The PDK used here is ASAP7 with modified .lib files: the timing, capacitance and power values were changed, while the .lef, .gds and wire RC files are unchanged. All results below are for the modified .lib, and differ from what the original PDK gives.

## config.mk

```make
export PLATFORM = asap7
export DESIGN_NAME = rr_arbiter8_flat
export DESIGN_NICKNAME = d
export VERILOG_FILES = /design/src/rtl/rr_arbiter8_pkg.sv /design/src/rtl/rr_arbiter8_if.sv /design/src/rtl/rr_arbiter8_prio_enc.sv /design/src/rtl/rr_arbiter8.sv /design/src/flat_wrapper.sv
export SDC_FILE = /design/constraint.sdc
export NUM_CORES = 1
export LEC_CHECK = 0
export ABC_AREA = 0
export BC_NLDM_LIB_FILES = /design/modified/asap7sc7p5t_AO_RVT_FF_nldm_211120.lib /design/modified/asap7sc7p5t_INVBUF_RVT_FF_nldm_220122.lib /design/modified/asap7sc7p5t_OA_RVT_FF_nldm_211120.lib /design/modified/asap7sc7p5t_SIMPLE_RVT_FF_nldm_211120.lib /design/modified/asap7sc7p5t_SEQ_RVT_FF_nldm_220123.lib
export BUFFER_PORTS_ARGS = -buffer_cell BUFx2_ASAP7_75t_R
export CORE_ASPECT_RATIO = 1.5
export CORE_MARGIN = 1.5
export CORE_UTILIZATION = 35
export CORNER = BC
export CTS_CLUSTER_DIAMETER = 15
export DETAILED_ROUTE_END_ITERATION = 7
export SLEW_MARGIN = 20
export SYNTH_ARGS = -nofsm -noshare
export SYNTH_HDL_FRONTEND = slang
export SYNTH_SLANG_ARGS = --single-unit
```

## constraint.sdc

```tcl
# times in ps, capacitances in fF
create_clock -name clk -period 430 [get_ports clk]
set_input_delay 43 -clock clk [delete_from_list [all_inputs] [get_ports clk]]
set_output_delay 43 -clock clk [all_outputs]
set_load 3 [all_outputs]
```

## src/rtl/rr_arbiter8_pkg.sv

```systemverilog
// Shared types and constants for the 8-way round-robin arbiter (package arb_pkg).
package arb_pkg;

  localparam int N_REQ  = 8;  // number of requesters
  localparam int IDX_W  = 3;  // log2(N_REQ)
  localparam int HOLD_W = 8;  // width of the consecutive-grant counter

  localparam logic [HOLD_W-1:0] HOLD_SAT = '1;  // hold counter saturates here

  typedef enum logic {
    IDLE  = 1'b0,
    GRANT = 1'b1
  } state_t;

  // One-hot vector with only bit idx set.
  function automatic logic [N_REQ-1:0] idx_to_onehot(input logic [IDX_W-1:0] idx);
    return N_REQ'(1) << idx;
  endfunction

endpackage

```

## src/rtl/rr_arbiter8_if.sv

```systemverilog
// Request/grant bundle between the requester bank (master) and the arbiter (slave).
interface rr_arbiter8_if;
  import arb_pkg::*;

  logic [N_REQ-1:0] req;
  logic [N_REQ-1:0] gnt;
  logic [IDX_W-1:0] gnt_idx;
  logic             gnt_valid;

  modport master (output req, input gnt, input gnt_idx, input gnt_valid);
  modport slave  (input req, output gnt, output gnt_idx, output gnt_valid);

endinterface

```

## src/rtl/rr_arbiter8_prio_enc.sv

```systemverilog
// rr_prio_enc8: rotating priority encoder. Finds the first set request at or
// after ptr (mod 8), optionally ignoring one requester (mask_idx).
module rr_prio_enc8
  import arb_pkg::*;
(
  input  logic [N_REQ-1:0] req,
  input  logic [IDX_W-1:0] ptr,
  input  logic [IDX_W-1:0] mask_idx,
  input  logic             mask_en,
  output logic             any,
  output logic [IDX_W-1:0] win_idx
);

  logic [N_REQ-1:0] masked;
  logic [N_REQ-1:0] rotated;
  logic [IDX_W-1:0] offset;

  // Rotate so ptr sits at bit 0, pick lowest set bit, then rotate the index back.
  always_comb begin
    masked = req;
    if (mask_en) masked[mask_idx] = 1'b0;
    rotated = N_REQ'({masked, masked} >> ptr);
    offset  = '0;
    for (int i = N_REQ - 1; i >= 0; i--) begin
      if (rotated[i]) offset = IDX_W'(i);
    end
    any     = |rotated;
    win_idx = offset + ptr;  // 3-bit add wraps mod 8
  end

endmodule

```

## src/rtl/rr_arbiter8.sv

```systemverilog
// rr_arbiter8: registered round-robin arbiter for 8 requesters with
// zero-bubble handoff. Optional forced preemption of a long-holding owner is
// enabled by defining ARB_TIMEOUT_EN (limit set by MAX_HOLD).
module rr_arbiter8
  import arb_pkg::*;
#(
  parameter int MAX_HOLD = 16
) (
  input  logic         clk,
  input  logic         rst,
  rr_arbiter8_if.slave bus
);

  if (MAX_HOLD < 2 || MAX_HOLD > 255) begin : g_bad_max_hold
    $error("rr_arbiter8: MAX_HOLD must be in 2..255");
  end

  state_t            state;
  logic [IDX_W-1:0]  ptr;
  logic [HOLD_W-1:0] hold_cnt;
  logic [N_REQ-1:0]  gnt_q;
  logic [IDX_W-1:0]  gnt_idx_q;
  logic              gnt_valid_q;

  logic              owner_req;
  logic              mask_en;
  logic              any;
  logic [IDX_W-1:0]  win_idx;
  logic              switch_now;

  assign owner_req = bus.req[gnt_idx_q];

`ifdef ARB_TIMEOUT_EN
  localparam logic [HOLD_W-1:0] HOLD_LAST = HOLD_W'(MAX_HOLD - 1);

  // Exclude a still-requesting owner once it has used up its hold budget.
  assign mask_en = (state == GRANT) && owner_req && (hold_cnt == HOLD_LAST);
`else
  assign mask_en = 1'b0;
`endif

  rr_prio_enc8 u_enc (
    .req      (bus.req),
    .ptr      (ptr),
    .mask_idx (gnt_idx_q),
    .mask_en  (mask_en),
    .any      (any),
    .win_idx  (win_idx)
  );

  // Decide whether this edge loads a new winner (fresh grant or handoff).
  always_comb begin
    // NOTE: default first so every path assigns switch_now and no latch is inferred.
    switch_now = 1'b0;
    if (state == IDLE)   switch_now = any;
    else if (!owner_req) switch_now = any;
    else if (mask_en)    switch_now = any;
  end

  // State, pointer, hold counter and registered grant outputs.
  always_ff @(posedge clk or posedge rst) begin
    if (rst) begin
      state       <= IDLE;
      ptr         <= '0;
      hold_cnt    <= '0;
      gnt_q       <= '0;
      gnt_idx_q   <= '0;
      gnt_valid_q <= 1'b0;
    end else if (switch_now) begin
      // NOTE: non-blocking so every register samples pre-edge values of the others.
      state       <= GRANT;
      gnt_q       <= idx_to_onehot(win_idx);
      gnt_idx_q   <= win_idx;
      gnt_valid_q <= 1'b1;
      ptr         <= win_idx + IDX_W'(1);
      hold_cnt    <= '0;
    end else if (state == GRANT) begin
      if (owner_req) begin
`ifdef ARB_TIMEOUT_EN
        // Sole requester at the limit keeps the grant with a fresh budget.
        if (hold_cnt == HOLD_LAST)     hold_cnt <= '0;
        else if (hold_cnt != HOLD_SAT) hold_cnt <= hold_cnt + 1'b1;
`else
        if (hold_cnt != HOLD_SAT) hold_cnt <= hold_cnt + 1'b1;
`endif
      end else begin
        state       <= IDLE;
        gnt_q       <= '0;
        gnt_idx_q   <= '0;
        gnt_valid_q <= 1'b0;
      end
    end
  end

  assign bus.gnt       = gnt_q;
  assign bus.gnt_idx   = gnt_idx_q;
  assign bus.gnt_valid = gnt_valid_q;

endmodule

```

## src/flat_wrapper.sv

```systemverilog
// flat-port wrapper written by rule: the top's interface ports become plain ports
module rr_arbiter8_flat import arb_pkg::*;
#(
  parameter int MAX_HOLD = 16
)
  (clk, rst, bus_req, bus_gnt, bus_gnt_idx, bus_gnt_valid);
  rr_arbiter8_if bus_i ();
  input  logic clk;
  input  logic rst;
  input wire logic [$bits(bus_i.req)-1:0] bus_req;
  output wire logic [$bits(bus_i.gnt)-1:0] bus_gnt;
  output wire logic [$bits(bus_i.gnt_idx)-1:0] bus_gnt_idx;
  output wire logic [$bits(bus_i.gnt_valid)-1:0] bus_gnt_valid;
  assign bus_i.req = bus_req;
  assign bus_gnt = bus_i.gnt;
  assign bus_gnt_idx = bus_i.gnt_idx;
  assign bus_gnt_valid = bus_i.gnt_valid;
  rr_arbiter8 #(.MAX_HOLD(MAX_HOLD)) u_core (.clk(clk), .rst(rst), .bus(bus_i));
endmodule
```

## asap7_excerpts/config.mk

```make
# From asap7/config.mk (excerpt)
# A value set with ?= is a default, which the design's own settings replace.
export DONT_USE_CELLS          = *x1p*_ASAP7* *xp*_ASAP7*
export DONT_USE_CELLS          += SDF* ICG*
export IO_PLACER_H             ?= M4
export IO_PLACER_V             ?= M5
export MIN_ROUTING_LAYER       ?= M2
export MIN_CLK_ROUTING_LAYER   ?= M4
export MAX_ROUTING_LAYER       ?= M7
```

## asap7_excerpts/tech.lef

```lef
# From asap7/lef/asap7_tech_1x_201209.lef (excerpt)
LAYER M1
  TYPE ROUTING ;
  DIRECTION VERTICAL ;
  PITCH 0.036 ;
  WIDTH 0.018 ;
END M1
LAYER M2
  TYPE ROUTING ;
  DIRECTION HORIZONTAL ;
  WIDTH 0.018 ;
  PITCH 0.045 0.036 ;
END M2
LAYER M3
  TYPE ROUTING ;
  DIRECTION VERTICAL ;
  PITCH 0.036 ;
  WIDTH 0.018 ;
END M3
LAYER M4
  TYPE ROUTING ;
  DIRECTION HORIZONTAL ;
  PITCH 0.048 ;
  WIDTH 0.024 ;
END M4
LAYER M5
  TYPE ROUTING ;
  DIRECTION VERTICAL ;
  PITCH 0.048 ;
  WIDTH 0.024 ;
END M5
LAYER M6
  TYPE ROUTING ;
  DIRECTION HORIZONTAL ;
  PITCH 0.064 ;
  WIDTH 0.032 ;
END M6
LAYER M7
  TYPE ROUTING ;
  DIRECTION VERTICAL ;
  PITCH 0.064 ;
  WIDTH 0.032 ;
  TYPE ROUTING ;
  DIRECTION VERTICAL ;
END M7
# From asap7/lef/asap7sc7p5t_28_R_1x_220121a.lef (excerpt)
SITE asap7sc7p5t
  CLASS CORE ;
  SIZE 0.054 BY 0.270 ;
END asap7sc7p5t
```

## asap7_excerpts/setRC.tcl

```tcl
# From asap7/setRC.tcl (excerpt)
# kohm/um and fF/um, for estimates until the routed wires are extracted.
set_layer_rc -layer M2 -resistance 4.62311E-02 -capacitance 1.84542E-01
set_layer_rc -layer M3 -resistance 3.63251E-02 -capacitance 1.53955E-01
set_layer_rc -layer M4 -resistance 2.03083E-02 -capacitance 1.89434E-01
set_layer_rc -layer M5 -resistance 1.93005E-02 -capacitance 1.71593E-01
set_layer_rc -layer M6 -resistance 1.18619E-02 -capacitance 1.76146E-01
set_layer_rc -layer M7 -resistance 1.25311E-02 -capacitance 1.47030E-01
set_wire_rc -signal -resistance 3.23151E-02 -capacitance 1.73323E-01
set_wire_rc -clock -resistance 5.13971E-02 -capacitance 1.44549E-01
```

## asap7_excerpts/modified/cells.lib

```liberty
/* Modified .lib (not the original ASAP7 values) */
/* An excerpt, not the whole library; the values are the modified ones that the flow read. It holds,
   for a selection of cell families, the type with the most instances after synthesis. It also
   covers part of the worst setup path after synthesis. Delay tables are given for some arcs of that
   path, cut to the rows and columns near its slews and loads. Where several tables fit an arc's
   edges, the slowest sets its delay; tables that set no delay on this path are left out. Further
   tables are examples, with their first few index points only. Units and nominal conditions, the
   same in each file, are given once. Other cells, attributes and tables are omitted. */
/* /design/modified/asap7sc7p5t_AO_RVT_FF_nldm_211120.lib (modified) */
library (asap7sc7p5t_AO_RVT_FF_nldm_211120) {
  delay_model : table_lookup;
  capacitive_load_unit (1,ff);
  leakage_power_unit : "1pW";
  time_unit : "1ps";
  voltage_unit : "1V";
  nom_voltage : 0.77;
  lu_table_template (delay_template_7x7_x1) {
    variable_1 : input_net_transition;
    variable_2 : total_output_net_capacitance;
  }
  cell (AO21x1_ASAP7_75t_R) {
    area : 0.08748;
    leakage_power () {
      value : 64.7919;
    }
    pin (Y) {
      direction : output;
      function : "(A1 * A2) + (B)";
      max_capacitance : 46.08;
    }
    pin (A1) {
      direction : input;
      capacitance : 0.663409;
    }
    pin (A2) {
      direction : input;
      capacitance : 0.678565;
    }
    pin (B) {
      direction : input;
      capacitance : 0.678875;
    }
  }
  cell (AOI21x1_ASAP7_75t_R) {
    area : 0.11664;
    pin (Y) {
      direction : output;
      function : "(!A1 * !B) + (!A2 * !B)";
      max_capacitance : 23.04;
      timing () {
        related_pin : "B";
        timing_sense : negative_unate;
        timing_type : combinational;
        when : "(A1 * !A2)";
        cell_fall (delay_template_7x7_x1) {
          index_1 ("10, 20, 40");
          index_2 ("2.88, 5.76, 11.52");
          values ( \
            "12.8405, 19.0048, 30.9603", \
            "16.2627, 22.7064, 34.7059", \
            "21.0278, 29.3367, 42.4239" \
          );
        }
      }
    }
    pin (A1) {
      direction : input;
      capacitance : 1.32658;
    }
    pin (A2) {
      direction : input;
      capacitance : 1.16605;
    }
    pin (B) {
      direction : input;
      capacitance : 1.32853;
    }
  }
}
/* /design/modified/asap7sc7p5t_INVBUF_RVT_FF_nldm_220122.lib (modified) */
library (asap7sc7p5t_INVBUF_RVT_FF_nldm_211120) {
  lu_table_template (delay_template_7x7_x1) {
    variable_1 : input_net_transition;
    variable_2 : total_output_net_capacitance;
  }
  cell (BUFx2_ASAP7_75t_R) {
    area : 0.0729;
    leakage_power () {
      value : 63.4944;
    }
    pin (Y) {
      direction : output;
      function : "A";
      max_capacitance : 92.16;
    }
    pin (A) {
      direction : input;
      capacitance : 0.513567;
    }
  }
  cell (BUFx6f_ASAP7_75t_R) {
    area : 0.1458;
    pin (Y) {
      direction : output;
      function : "A";
      max_capacitance : 184.32;
      timing () {
        related_pin : "A";
        timing_sense : positive_unate;
        timing_type : combinational;
        cell_fall (delay_template_7x7_x1) {
          index_1 ("40, 80");
          index_2 ("2.88, 5.76, 11.52");
          values ( \
            "27.1111, 29.367, 33.0538", \
            "35.1602, 37.6133, 41.5783" \
          );
        }
      }
    }
    pin (A) {
      direction : input;
      capacitance : 1.18651;
    }
  }
  cell (INVx1_ASAP7_75t_R) {
    area : 0.04374;
    leakage_power () {
      value : 30.3331;
    }
    pin (Y) {
      direction : output;
      function : "!A";
      max_capacitance : 46.08;
      timing () {
        related_pin : "A";
        timing_sense : negative_unate;
        timing_type : combinational;
        cell_rise (delay_template_7x7_x1) {
          index_1 ("5, 10, 20");
          index_2 ("0.72, 1.44, 2.88");
          values ( \
            "5.25102, 7.24765, 11.1574", \
            "6.74533, 8.94786, 12.84", \
            "8.86007, 11.7857, 16.3958" \
          );
        }
      }
    }
    pin (A) {
      direction : input;
      capacitance : 0.526461;
    }
  }
}
/* /design/modified/asap7sc7p5t_OA_RVT_FF_nldm_211120.lib (modified) */
library (asap7sc7p5t_OA_RVT_FF_nldm_211120) {
  lu_table_template (delay_template_7x7_x1) {
    variable_1 : input_net_transition;
    variable_2 : total_output_net_capacitance;
  }
  power_lut_template (power_template_7x7_x1) {
    variable_1 : input_transition_time;
    variable_2 : total_output_net_capacitance;
  }
  cell (OA211x2_ASAP7_75t_R) {
    area : 0.11664;
    leakage_power () {
      value : 84.5999;
    }
    pin (Y) {
      direction : output;
      function : "(A1 * B * C) + (A2 * B * C)";
      max_capacitance : 92.16;
      internal_power () {
        related_pin : "C";
        when : "(!A1 * A2 * B)";
        rise_power (power_template_7x7_x1) {
          index_1 ("5, 10");
          index_2 ("1.44, 2.88");
          values ( \
            "0.420856, 0.431858", \
            "0.416953, 0.427582" \
          );
        }
      }
    }
    pin (A1) {
      direction : input;
      capacitance : 0.546578;
    }
    pin (A2) {
      direction : input;
      capacitance : 0.576123;
    }
    pin (B) {
      direction : input;
      capacitance : 0.441387;
    }
    pin (C) {
      direction : input;
      capacitance : 0.451734;
    }
  }
  cell (OA21x2_ASAP7_75t_R) {
    area : 0.10206;
    pin (Y) {
      direction : output;
      function : "(A1 * B) + (A2 * B)";
      max_capacitance : 92.16;
      timing () {
        related_pin : "A2";
        timing_sense : positive_unate;
        timing_type : combinational;
        cell_rise (delay_template_7x7_x1) {
          index_1 ("20, 40");
          index_2 ("1.44, 2.88");
          values ( \
            "19.7052, 22.2882", \
            "23.5096, 26.16" \
          );
        }
      }
    }
    pin (A1) {
      direction : input;
      capacitance : 0.624541;
    }
    pin (A2) {
      direction : input;
      capacitance : 0.654975;
    }
    pin (B) {
      direction : input;
      capacitance : 0.642684;
    }
  }
}
/* /design/modified/asap7sc7p5t_SIMPLE_RVT_FF_nldm_211120.lib (modified) */
library (asap7sc7p5t_SIMPLE_RVT_FF_nldm_250407) {
  lu_table_template (delay_template_7x7) {
    variable_1 : input_net_transition;
    variable_2 : total_output_net_capacitance;
  }
  power_lut_template (power_template_7x7) {
    variable_1 : input_transition_time;
    variable_2 : total_output_net_capacitance;
  }
  cell (AND2x2_ASAP7_75t_R) {
    area : 0.08748;
    cell_leakage_power : 75.8533;
    leakage_power () {
      value : 75.8533;
    }
    pin (Y) {
      direction : output;
      function : "(A * B)";
      max_capacitance : 92.16;
      timing () {
        related_pin : "A";
        timing_sense : positive_unate;
        timing_type : combinational;
        cell_rise (delay_template_7x7) {
          index_1 ("5, 10");
          index_2 ("1.44, 2.88, 5.76");
          values ( \
            "14.22, 16.6549, 20.8551", \
            "15.1692, 17.6017, 21.7964" \
          );
        }
      }
    }
    pin (A) {
      direction : input;
      capacitance : 0.565527;
    }
    pin (B) {
      direction : input;
      capacitance : 0.577011;
    }
  }
  cell (FAx1_ASAP7_75t_R) {
    area : 0.20412;
    cell_leakage_power : 133.796;
    leakage_power () {
      value : 133.796;
    }
    pin (CON) {
      direction : output;
      function : "(!A * !B) + (!A * !CI) + (!B * !CI)";
      max_capacitance : 46.08;
      timing () {
        related_pin : "B";
        timing_sense : negative_unate;
        timing_type : combinational;
        when : "(!A * CI)";
        cell_rise (delay_template_7x7) {
          index_1 ("10, 20, 40");
          index_2 ("0.72, 1.44");
          values ( \
            "23.9828, 29.7047", \
            "28.3194, 34.0403", \
            "36.0093, 42.7696" \
          );
        }
      }
    }
    pin (SN) {
      direction : output;
      function : "(A * B * !CI) + (A * !B * CI) + (!A * B * CI) + (!A * !B * !CI)";
      max_capacitance : 46.08;
    }
    pin (A) {
      direction : input;
      capacitance : 1.49159;
    }
    pin (B) {
      direction : input;
      capacitance : 1.63665;
    }
    pin (CI) {
      direction : input;
      capacitance : 1.20544;
    }
  }
  cell (NAND2x1_ASAP7_75t_R) {
    area : 0.08748;
    cell_leakage_power : 42.3532;
    leakage_power () {
      value : 42.3532;
    }
    pin (Y) {
      direction : output;
      function : "(!A) + (!B)";
      max_capacitance : 46.08;
      internal_power () {
        related_pin : "B";
        rise_power (power_template_7x7) {
          index_1 ("5, 10");
          index_2 ("0.72, 1.44");
          values ( \
            "0.303021, 0.3313", \
            "0.276373, 0.300908" \
          );
        }
      }
    }
    pin (A) {
      direction : input;
      capacitance : 0.992662;
    }
    pin (B) {
      direction : input;
      capacitance : 0.994106;
    }
  }
  cell (NAND2x2_ASAP7_75t_R) {
    area : 0.1458;
    pin (Y) {
      direction : output;
      function : "(!A) + (!B)";
      max_capacitance : 92.16;
      timing () {
        related_pin : "A";
        timing_sense : negative_unate;
        timing_type : combinational;
        cell_rise (delay_template_7x7) {
          index_1 ("5, 10, 20");
          index_2 ("1.44, 2.88");
          values ( \
            "13.0168, 16.4266", \
            "15.7992, 19.2297", \
            "20.6606, 24.7668" \
          );
        }
      }
    }
    pin (A) {
      direction : input;
      capacitance : 1.93116;
    }
    pin (B) {
      direction : input;
      capacitance : 2.04402;
    }
  }
  cell (NOR3x1_ASAP7_75t_R) {
    area : 0.16038;
    cell_leakage_power : 45.5775;
    leakage_power () {
      value : 45.5775;
    }
    pin (Y) {
      direction : output;
      function : "(!A * !B * !C)";
      max_capacitance : 46.08;
      timing () {
        related_pin : "A";
        timing_sense : negative_unate;
        timing_type : combinational;
        cell_rise (delay_template_7x7) {
          index_1 ("5, 10");
          index_2 ("0.72, 1.44");
          values ( \
            "7.85892, 10.2769", \
            "9.45505, 11.9054" \
          );
        }
      }
    }
    pin (A) {
      direction : input;
      capacitance : 1.09077;
    }
    pin (B) {
      direction : input;
      capacitance : 1.06133;
    }
    pin (C) {
      direction : input;
      capacitance : 1.03147;
    }
  }
  cell (OR3x1_ASAP7_75t_R) {
    area : 0.08748;
    cell_leakage_power : 50.2366;
    leakage_power () {
      value : 50.2366;
    }
    pin (Y) {
      direction : output;
      function : "(A) + (B) + (C)";
      max_capacitance : 46.08;
      timing () {
        related_pin : "C";
        timing_sense : positive_unate;
        timing_type : combinational;
        cell_fall (delay_template_7x7) {
          index_1 ("5, 10");
          index_2 ("0.72, 1.44, 2.88");
          values ( \
            "19.3531, 21.8689, 26.043", \
            "20.2199, 22.7346, 26.9077" \
          );
        }
      }
    }
    pin (A) {
      direction : input;
      capacitance : 0.568715;
    }
    pin (B) {
      direction : input;
      capacitance : 0.533473;
    }
    pin (C) {
      direction : input;
      capacitance : 0.562253;
    }
  }
  cell (TIEHIx1_ASAP7_75t_R) {
    area : 0.04374;
    cell_leakage_power : 0.596744;
    leakage_power () {
      value : 0.596744;
    }
    pin (H) {
      direction : output;
      function : "1";
    }
  }
  cell (XNOR2x1_ASAP7_75t_R) {
    area : 0.17496;
    cell_leakage_power : 84.0556;
    leakage_power () {
      value : 84.0556;
    }
    pin (Y) {
      direction : output;
      function : "(A * B) + (!A * !B)";
      max_capacitance : 46.08;
    }
    pin (A) {
      direction : input;
      capacitance : 1.27773;
    }
    pin (B) {
      direction : input;
      capacitance : 1.29142;
    }
  }
  cell (XOR2x2_ASAP7_75t_R) {
    area : 0.16038;
    pin (Y) {
      direction : output;
      function : "(A * !B) + (!A * B)";
      max_capacitance : 92.16;
      timing () {
        related_pin : "B";
        timing_sense : non_unate;
        timing_type : combinational;
        cell_rise (delay_template_7x7) {
          index_1 ("5, 10, 20");
          index_2 ("2.88, 5.76, 11.52");
          values ( \
            "39.8255, 46.5909, 58.7231", \
            "42.3069, 49.0552, 61.1923", \
            "46.7733, 53.5251, 65.6554" \
          );
        }
      }
    }
    pin (A) {
      direction : input;
      capacitance : 0.756828;
    }
    pin (B) {
      direction : input;
      capacitance : 0.822122;
    }
  }
}
/* /design/modified/asap7sc7p5t_SEQ_RVT_FF_nldm_220123.lib (modified) */
library (asap7sc7p5t_SEQ_RVT_FF_nldm_220123) {
  lu_table_template (delay_template_7x7) {
    variable_1 : input_net_transition;
    variable_2 : total_output_net_capacitance;
  }
  power_lut_template (passive_power_template_7x1) {
    variable_1 : input_transition_time;
  }
  cell (DFFASRHQNx1_ASAP7_75t_R) {
    area : 0.37908;
    leakage_power () {
      value : 135.376;
    }
    pin (QN) {
      direction : output;
      function : "IQN";
      max_capacitance : 46.08;
      timing () {
        related_pin : "CLK";
        timing_sense : non_unate;
        timing_type : rising_edge;
        cell_fall (delay_template_7x7) {
          index_1 ("5, 10");
          index_2 ("1.44, 2.88");
          values ( \
            "72.7933, 84.1619", \
            "75.5602, 86.9301" \
          );
        }
      }
    }
    pin (CLK) {
      direction : input;
      capacitance : 0.477994;
      internal_power () {
        when : "(!D * !RESETN * !SETN * !QN)";
        rise_power (passive_power_template_7x1) {
          index_1 ("5, 10");
          values ( \
            "0.52851, 0.520863" \
          );
        }
      }
    }
    pin (D) {
      direction : input;
      capacitance : 0.592258;
    }
    pin (RESETN) {
      direction : input;
      capacitance : 0.762764;
    }
    pin (SETN) {
      direction : input;
      capacitance : 1.10624;
    }
    ff (IQN,IQNN) {
      clear : "!SETN";
      clocked_on : "CLK";
      next_state : "!D";
      preset : "!RESETN";
    }
  }
}
```

Results with the modified .lib:
### Use of the excerpt's cells after synthesis

Instances and area:

| library cell | count | area of all instances (µm²) |
|---|---|---|
| INVx1 | 24 | 1.050 |
| NAND2x1 | 18 | 1.575 |
| DFFASRHQNx1 | 16 | 6.065 |
| OA211x2 | 12 | 1.400 |
| AO21x1 | 12 | 1.050 |
| OA21x2 | 10 | 1.021 |
| OR3x1 | 9 | 0.787 |
| BUFx2 | 7 | 0.510 |
| AOI21x1 | 5 | 0.583 |
| NAND2x2 | 4 | 0.583 |
| AND2x2 | 4 | 0.350 |
| XNOR2x1 | 2 | 0.350 |
| NOR3x1 | 2 | 0.321 |
| FAx1 | 1 | 0.204 |
| XOR2x2 | 1 | 0.160 |
| BUFx6f | 1 | 0.146 |
| TIEHIx1 | 1 | 0.044 |
| other types (18) | 43 | 6.240 |
| all cells | 172 | 22.439 |

### Slew, load and delay along the worst setup path after synthesis

Ideal clock, no wire load.

| launch | value |
|---|---|
| path type | reg-to-reg |
| launch clock arrival | 0.0 ps |

Arcs:

| library cell | arc | transitions | input transition (ps) | fanout | output load (fF) | arc delay (ps) |
|---|---|---|---|---|---|---|
| DFFASRHQNx1 | CLK->QN | rise->fall | 0.0 | 2 | 2.67 | 79.8 |
| BUFx6f | A->Y | fall->fall | 46.3 | 7 | 5.98 | 30.8 |
| BUFx12f | A->Y | fall->fall | 12.9 | 10 | 11.19 | 21.3 |
| NAND2x2 | A->Y | fall->rise | 12.1 | 2 | 0.88 | 15.4 |
| OA211x2 | B->Y | rise->rise | 15.6 | 1 | 1.33 | 22.4 |
| AOI21x1 | B->Y | rise->fall | 10.3 | 4 | 3.69 | 14.7 |
| AO21x1 | A2->Y | fall->fall | 27.3 | 1 | 0.99 | 23.4 |
| OA31x2 | A1->Y | fall->fall | 10.8 | 3 | 2.29 | 20.2 |
| OA21x2 | A2->Y | fall->fall | 12.1 | 1 | 0.56 | 17.8 |
| OR3x1 | C->Y | fall->fall | 6.2 | 1 | 1.64 | 22.6 |
| FAx1 | B->CON | fall->rise | 13.1 | 1 | 0.77 | 25.7 |
| XNOR2x2 | B->Y | rise->fall | 45.6 | 2 | 1.52 | 46.8 |
| XOR2x2 | B->Y | fall->rise | 14.2 | 4 | 3.38 | 45.3 |
| XNOR2x1 | A->Y | rise->rise | 22.3 | 1 | 0.65 | 28.1 |
| OA21x2 | A2->Y | rise->rise | 21.0 | 1 | 0.59 | 18.4 |

| end of the path | value |
|---|---|
| arrival time | 432.7 ps |
| required time | 403.6 ps |
| slack | -29.1 ps |

Results with the modified .lib:
==> out/metrics.yaml <==
status: "complete, but fails checks"
violations: "setup timing"
r2r_cells: 13
cap_viol_max_count: 0
async_reset_ff_frac: 1.00
final.min_clock_period_ps: 445
ys_types: 35
rr_endpoint: "u_core.ptr[2]"
routed_wirelength_um: 463
cts_sinks: 16
fp-row-count: 35
place.gp.congestion: 0.512
grt_pass1_vias: 1663
required_ps: 453
die_h_um: 12.8
max-slew-margin-rel: 0.710
final_cells: 298
cp_max_fo: 22
netlist_area_um2: 22.4
critical_path_arrival_ps: 468
ys_top_cells_by_area: "DFFASRHQNx1, NAND2x1, OA211x2"
r2r_setup_slack_ps: -15
drv_slew: 0
start_util: 0.366
synth_top_cell_by_area: "DFFASRHQNx1"
finalSetupViolCount: 4
route.vias.total: 1733
cpPeakStageDelay_ps: 81
fmax_mhz: 2250
worst_slack_ps: -14.8
grt-ovfl-total: 0
hold_path.class: "in2async"
yosysWarnings: 1
regArea_um2: 6.07
cp-end-kind: "flip-flop"
r2r_start: "u_core.ptr[1]"
period_share: 1.03
syn_area_per_cell_um2: 0.130
wl_m4_um: 18
portBuffers: 21
dpl.hpwl_um: 392
n_fill_cell: 315
crit_path_cell_trace: "BUFx6f > AND2x2 > AO211x2 > AND3x1 > AO21x1 > OA31x2 > OA21x2 > OR3x1 > FAx1 > XNOR2x2 > XOR2x2 > XNOR2x1 > OA21x2"
cts.path.max_buffers: 2
syn_inst: 172
final_antenna_net_count: 0
drtPass1Iterations: 2
area_growth_pct: 27.5
ioPinCount: 22
multi_input_area_um2: 14.4
clock_latency_ps: 42
tightest_slew_ps: 92.8
dr_wl_m3_um: 267
cts_tree: "built"
timing.clock.skew_ps: 2.90
start_kind: "flip-flop"
synth_top_area_frac: 0.270
critPathKind: "reg2reg"
drc: 0
drt-initial-drc-count: 29
final_nets: 240
synth_seq_area_share: 0.270
cpMaxStageDelayCell: "DFFASRHQNx1"
cts_setup_buffers: 0
grt_max_degree: 23
numCtsBuffers: 3
die_area_um2: 122
wl_m2_um: 162
core_um2: 61.2
dp_cells: 293
rsz0062_at_grt: "true"
num_antenna_cells: 0
viasPerCell: 5.82
grt_pass1_wl_um: 786
crit_top_cell: "OA21x2"
final-hold-violation-count: 0
ys_seq_elements: 16
grtUsageTotal: 0.0492
synthFlopType: "DFFASRHQNx1"
clk_pin_slew_worst_paths_ps: 26
cts_max_level: 1
die_w_um: 9.54
root_buffer: "BUFx2"
wl_per_cell_um: 1.55
layout-drive-gt1-share: 0.447
==> synthesized netlist by cell type (all sizes together) (2+ instances only) <==
cell type and number:
AND4 2, AND3 3, AO21 12, OAI22 6, OA21 10, AO221 3
AOI21 5, AO211 4, OA31 3, AOI211 3, XNOR2 4, BUF 10
OR3 9, OAI21 5, NAND2 22, NOR3 2, OA211 12, AND2 4
NOR2 2, AO32 3, INV 26, DFFASRHQN 16
==> per-layer routing <==
metal,vias to the layer above,global-route usage,part of all wire
M1,697,-,-
M2,962,0.0982,0.35
M3,55,0.112,0.58
M4,19,0.0102,0.039
M5,0,0.0156,0.032
M6,0,0,0
M7,-,0,0
==> placed cells by master (no fill, tap or decap), types with 3 or more instances in the layout <==
master / count
INVx2: 3
AND2x2: 4
AOI21x1: 5
TIEHIx1: 16
AOI211x1: 3
OAI22x1: 6
AO32x1: 3
DFFASRHQNx1: 16
NAND2x2: 8
OAI21x1: 5
AO21x1: 12
INVx1: 23
AND3x1: 3
OA211x2: 12
BUFx2: 25
NAND2x1: 14
BUFx3: 23
AO211x2: 4
OA21x2: 10
OR3x1: 9
OA31x2: 3
==> cell type report <==
type,count,share of cell area
Tap cell,70,0.0713
Timing Repair Buffer,47,0.137
Clock buffer,4,0.0117
Sequential cell,16,0.212
Inverter,26,0.0413
Multi-Input combinational cell,119,0.503
Tie cell,16,0.0245
==> critical path: cells and delay by family (launching register included) <==
kind | cells | cell delay, ps
AOI/OAI and AO/OA | 5 | 102
xor gates and xnor gates | 3 | 123
DFF | 1 | 81
buffers and inverters | 1 | 36
and+or+nand+nor | 3 | 57
adders and majority gates | 1 | 24
==> stage by stage <==
step                worst slack [ps]  TNS, ps   util  area (um^2)  hold slack [ps]
floorplan                      -24.4    -75.9      -         23.2             30.2
global placement               -13.3    -24.7  0.459         28.1             49.6
detailed placement             -16.1    -34.0  0.459         28.1             49.6
CTS                            -14.4    -29.7  0.465         28.5             11.1
global route                   -26.9     -115  0.467         28.6             12.4
finish                         -14.8    -30.4  0.467         28.6             11.8
==> flip-flops by register name, indices dropped and copies added (netlist names) <==
name / count
u_core.bus.gnt: 8
u_core.bus.gnt_idx: 3
u_core.bus.gnt_valid: 1
u_core.ptr: 3
u_core.state: 1
==> timing repair <==
item | CTS | global route
endpoints found under the hold margin | 16 | 0
setup endpoints to repair | 8 | 9
hold buffers | 1 | 0
gates resized for setup | 1 | 2
==> how the worst max path moves through the flow <==
stage / from / to / depth (start not counted)
floorplan: u_core.ptr[1] / u_core.ptr[2] / 14
global placement: u_core.ptr[1] / u_core.ptr[2] / 13
detailed placement: u_core.ptr[1] / u_core.ptr[2] / 13
CTS: u_core.ptr[1] / u_core.ptr[2] / 13
global route: u_core.ptr[1] / u_core.ptr[2] / 13
finish: u_core.ptr[1] / u_core.ptr[2] / 13
==> logic make-up after synthesis <==
logic type,share of synthesized area
other,0.00195
DFF,0.270
xor gates and xnor gates,0.0370
buffers and inverters,0.0968
adders and majority gates,0.00910
AOI/OAI and AO/OA,0.386
and+or+nand+nor,0.199
Power is left out: the tool's default activity adds up to more than one toggle a clock period on the data nets, which glitch-free logic cannot reach.
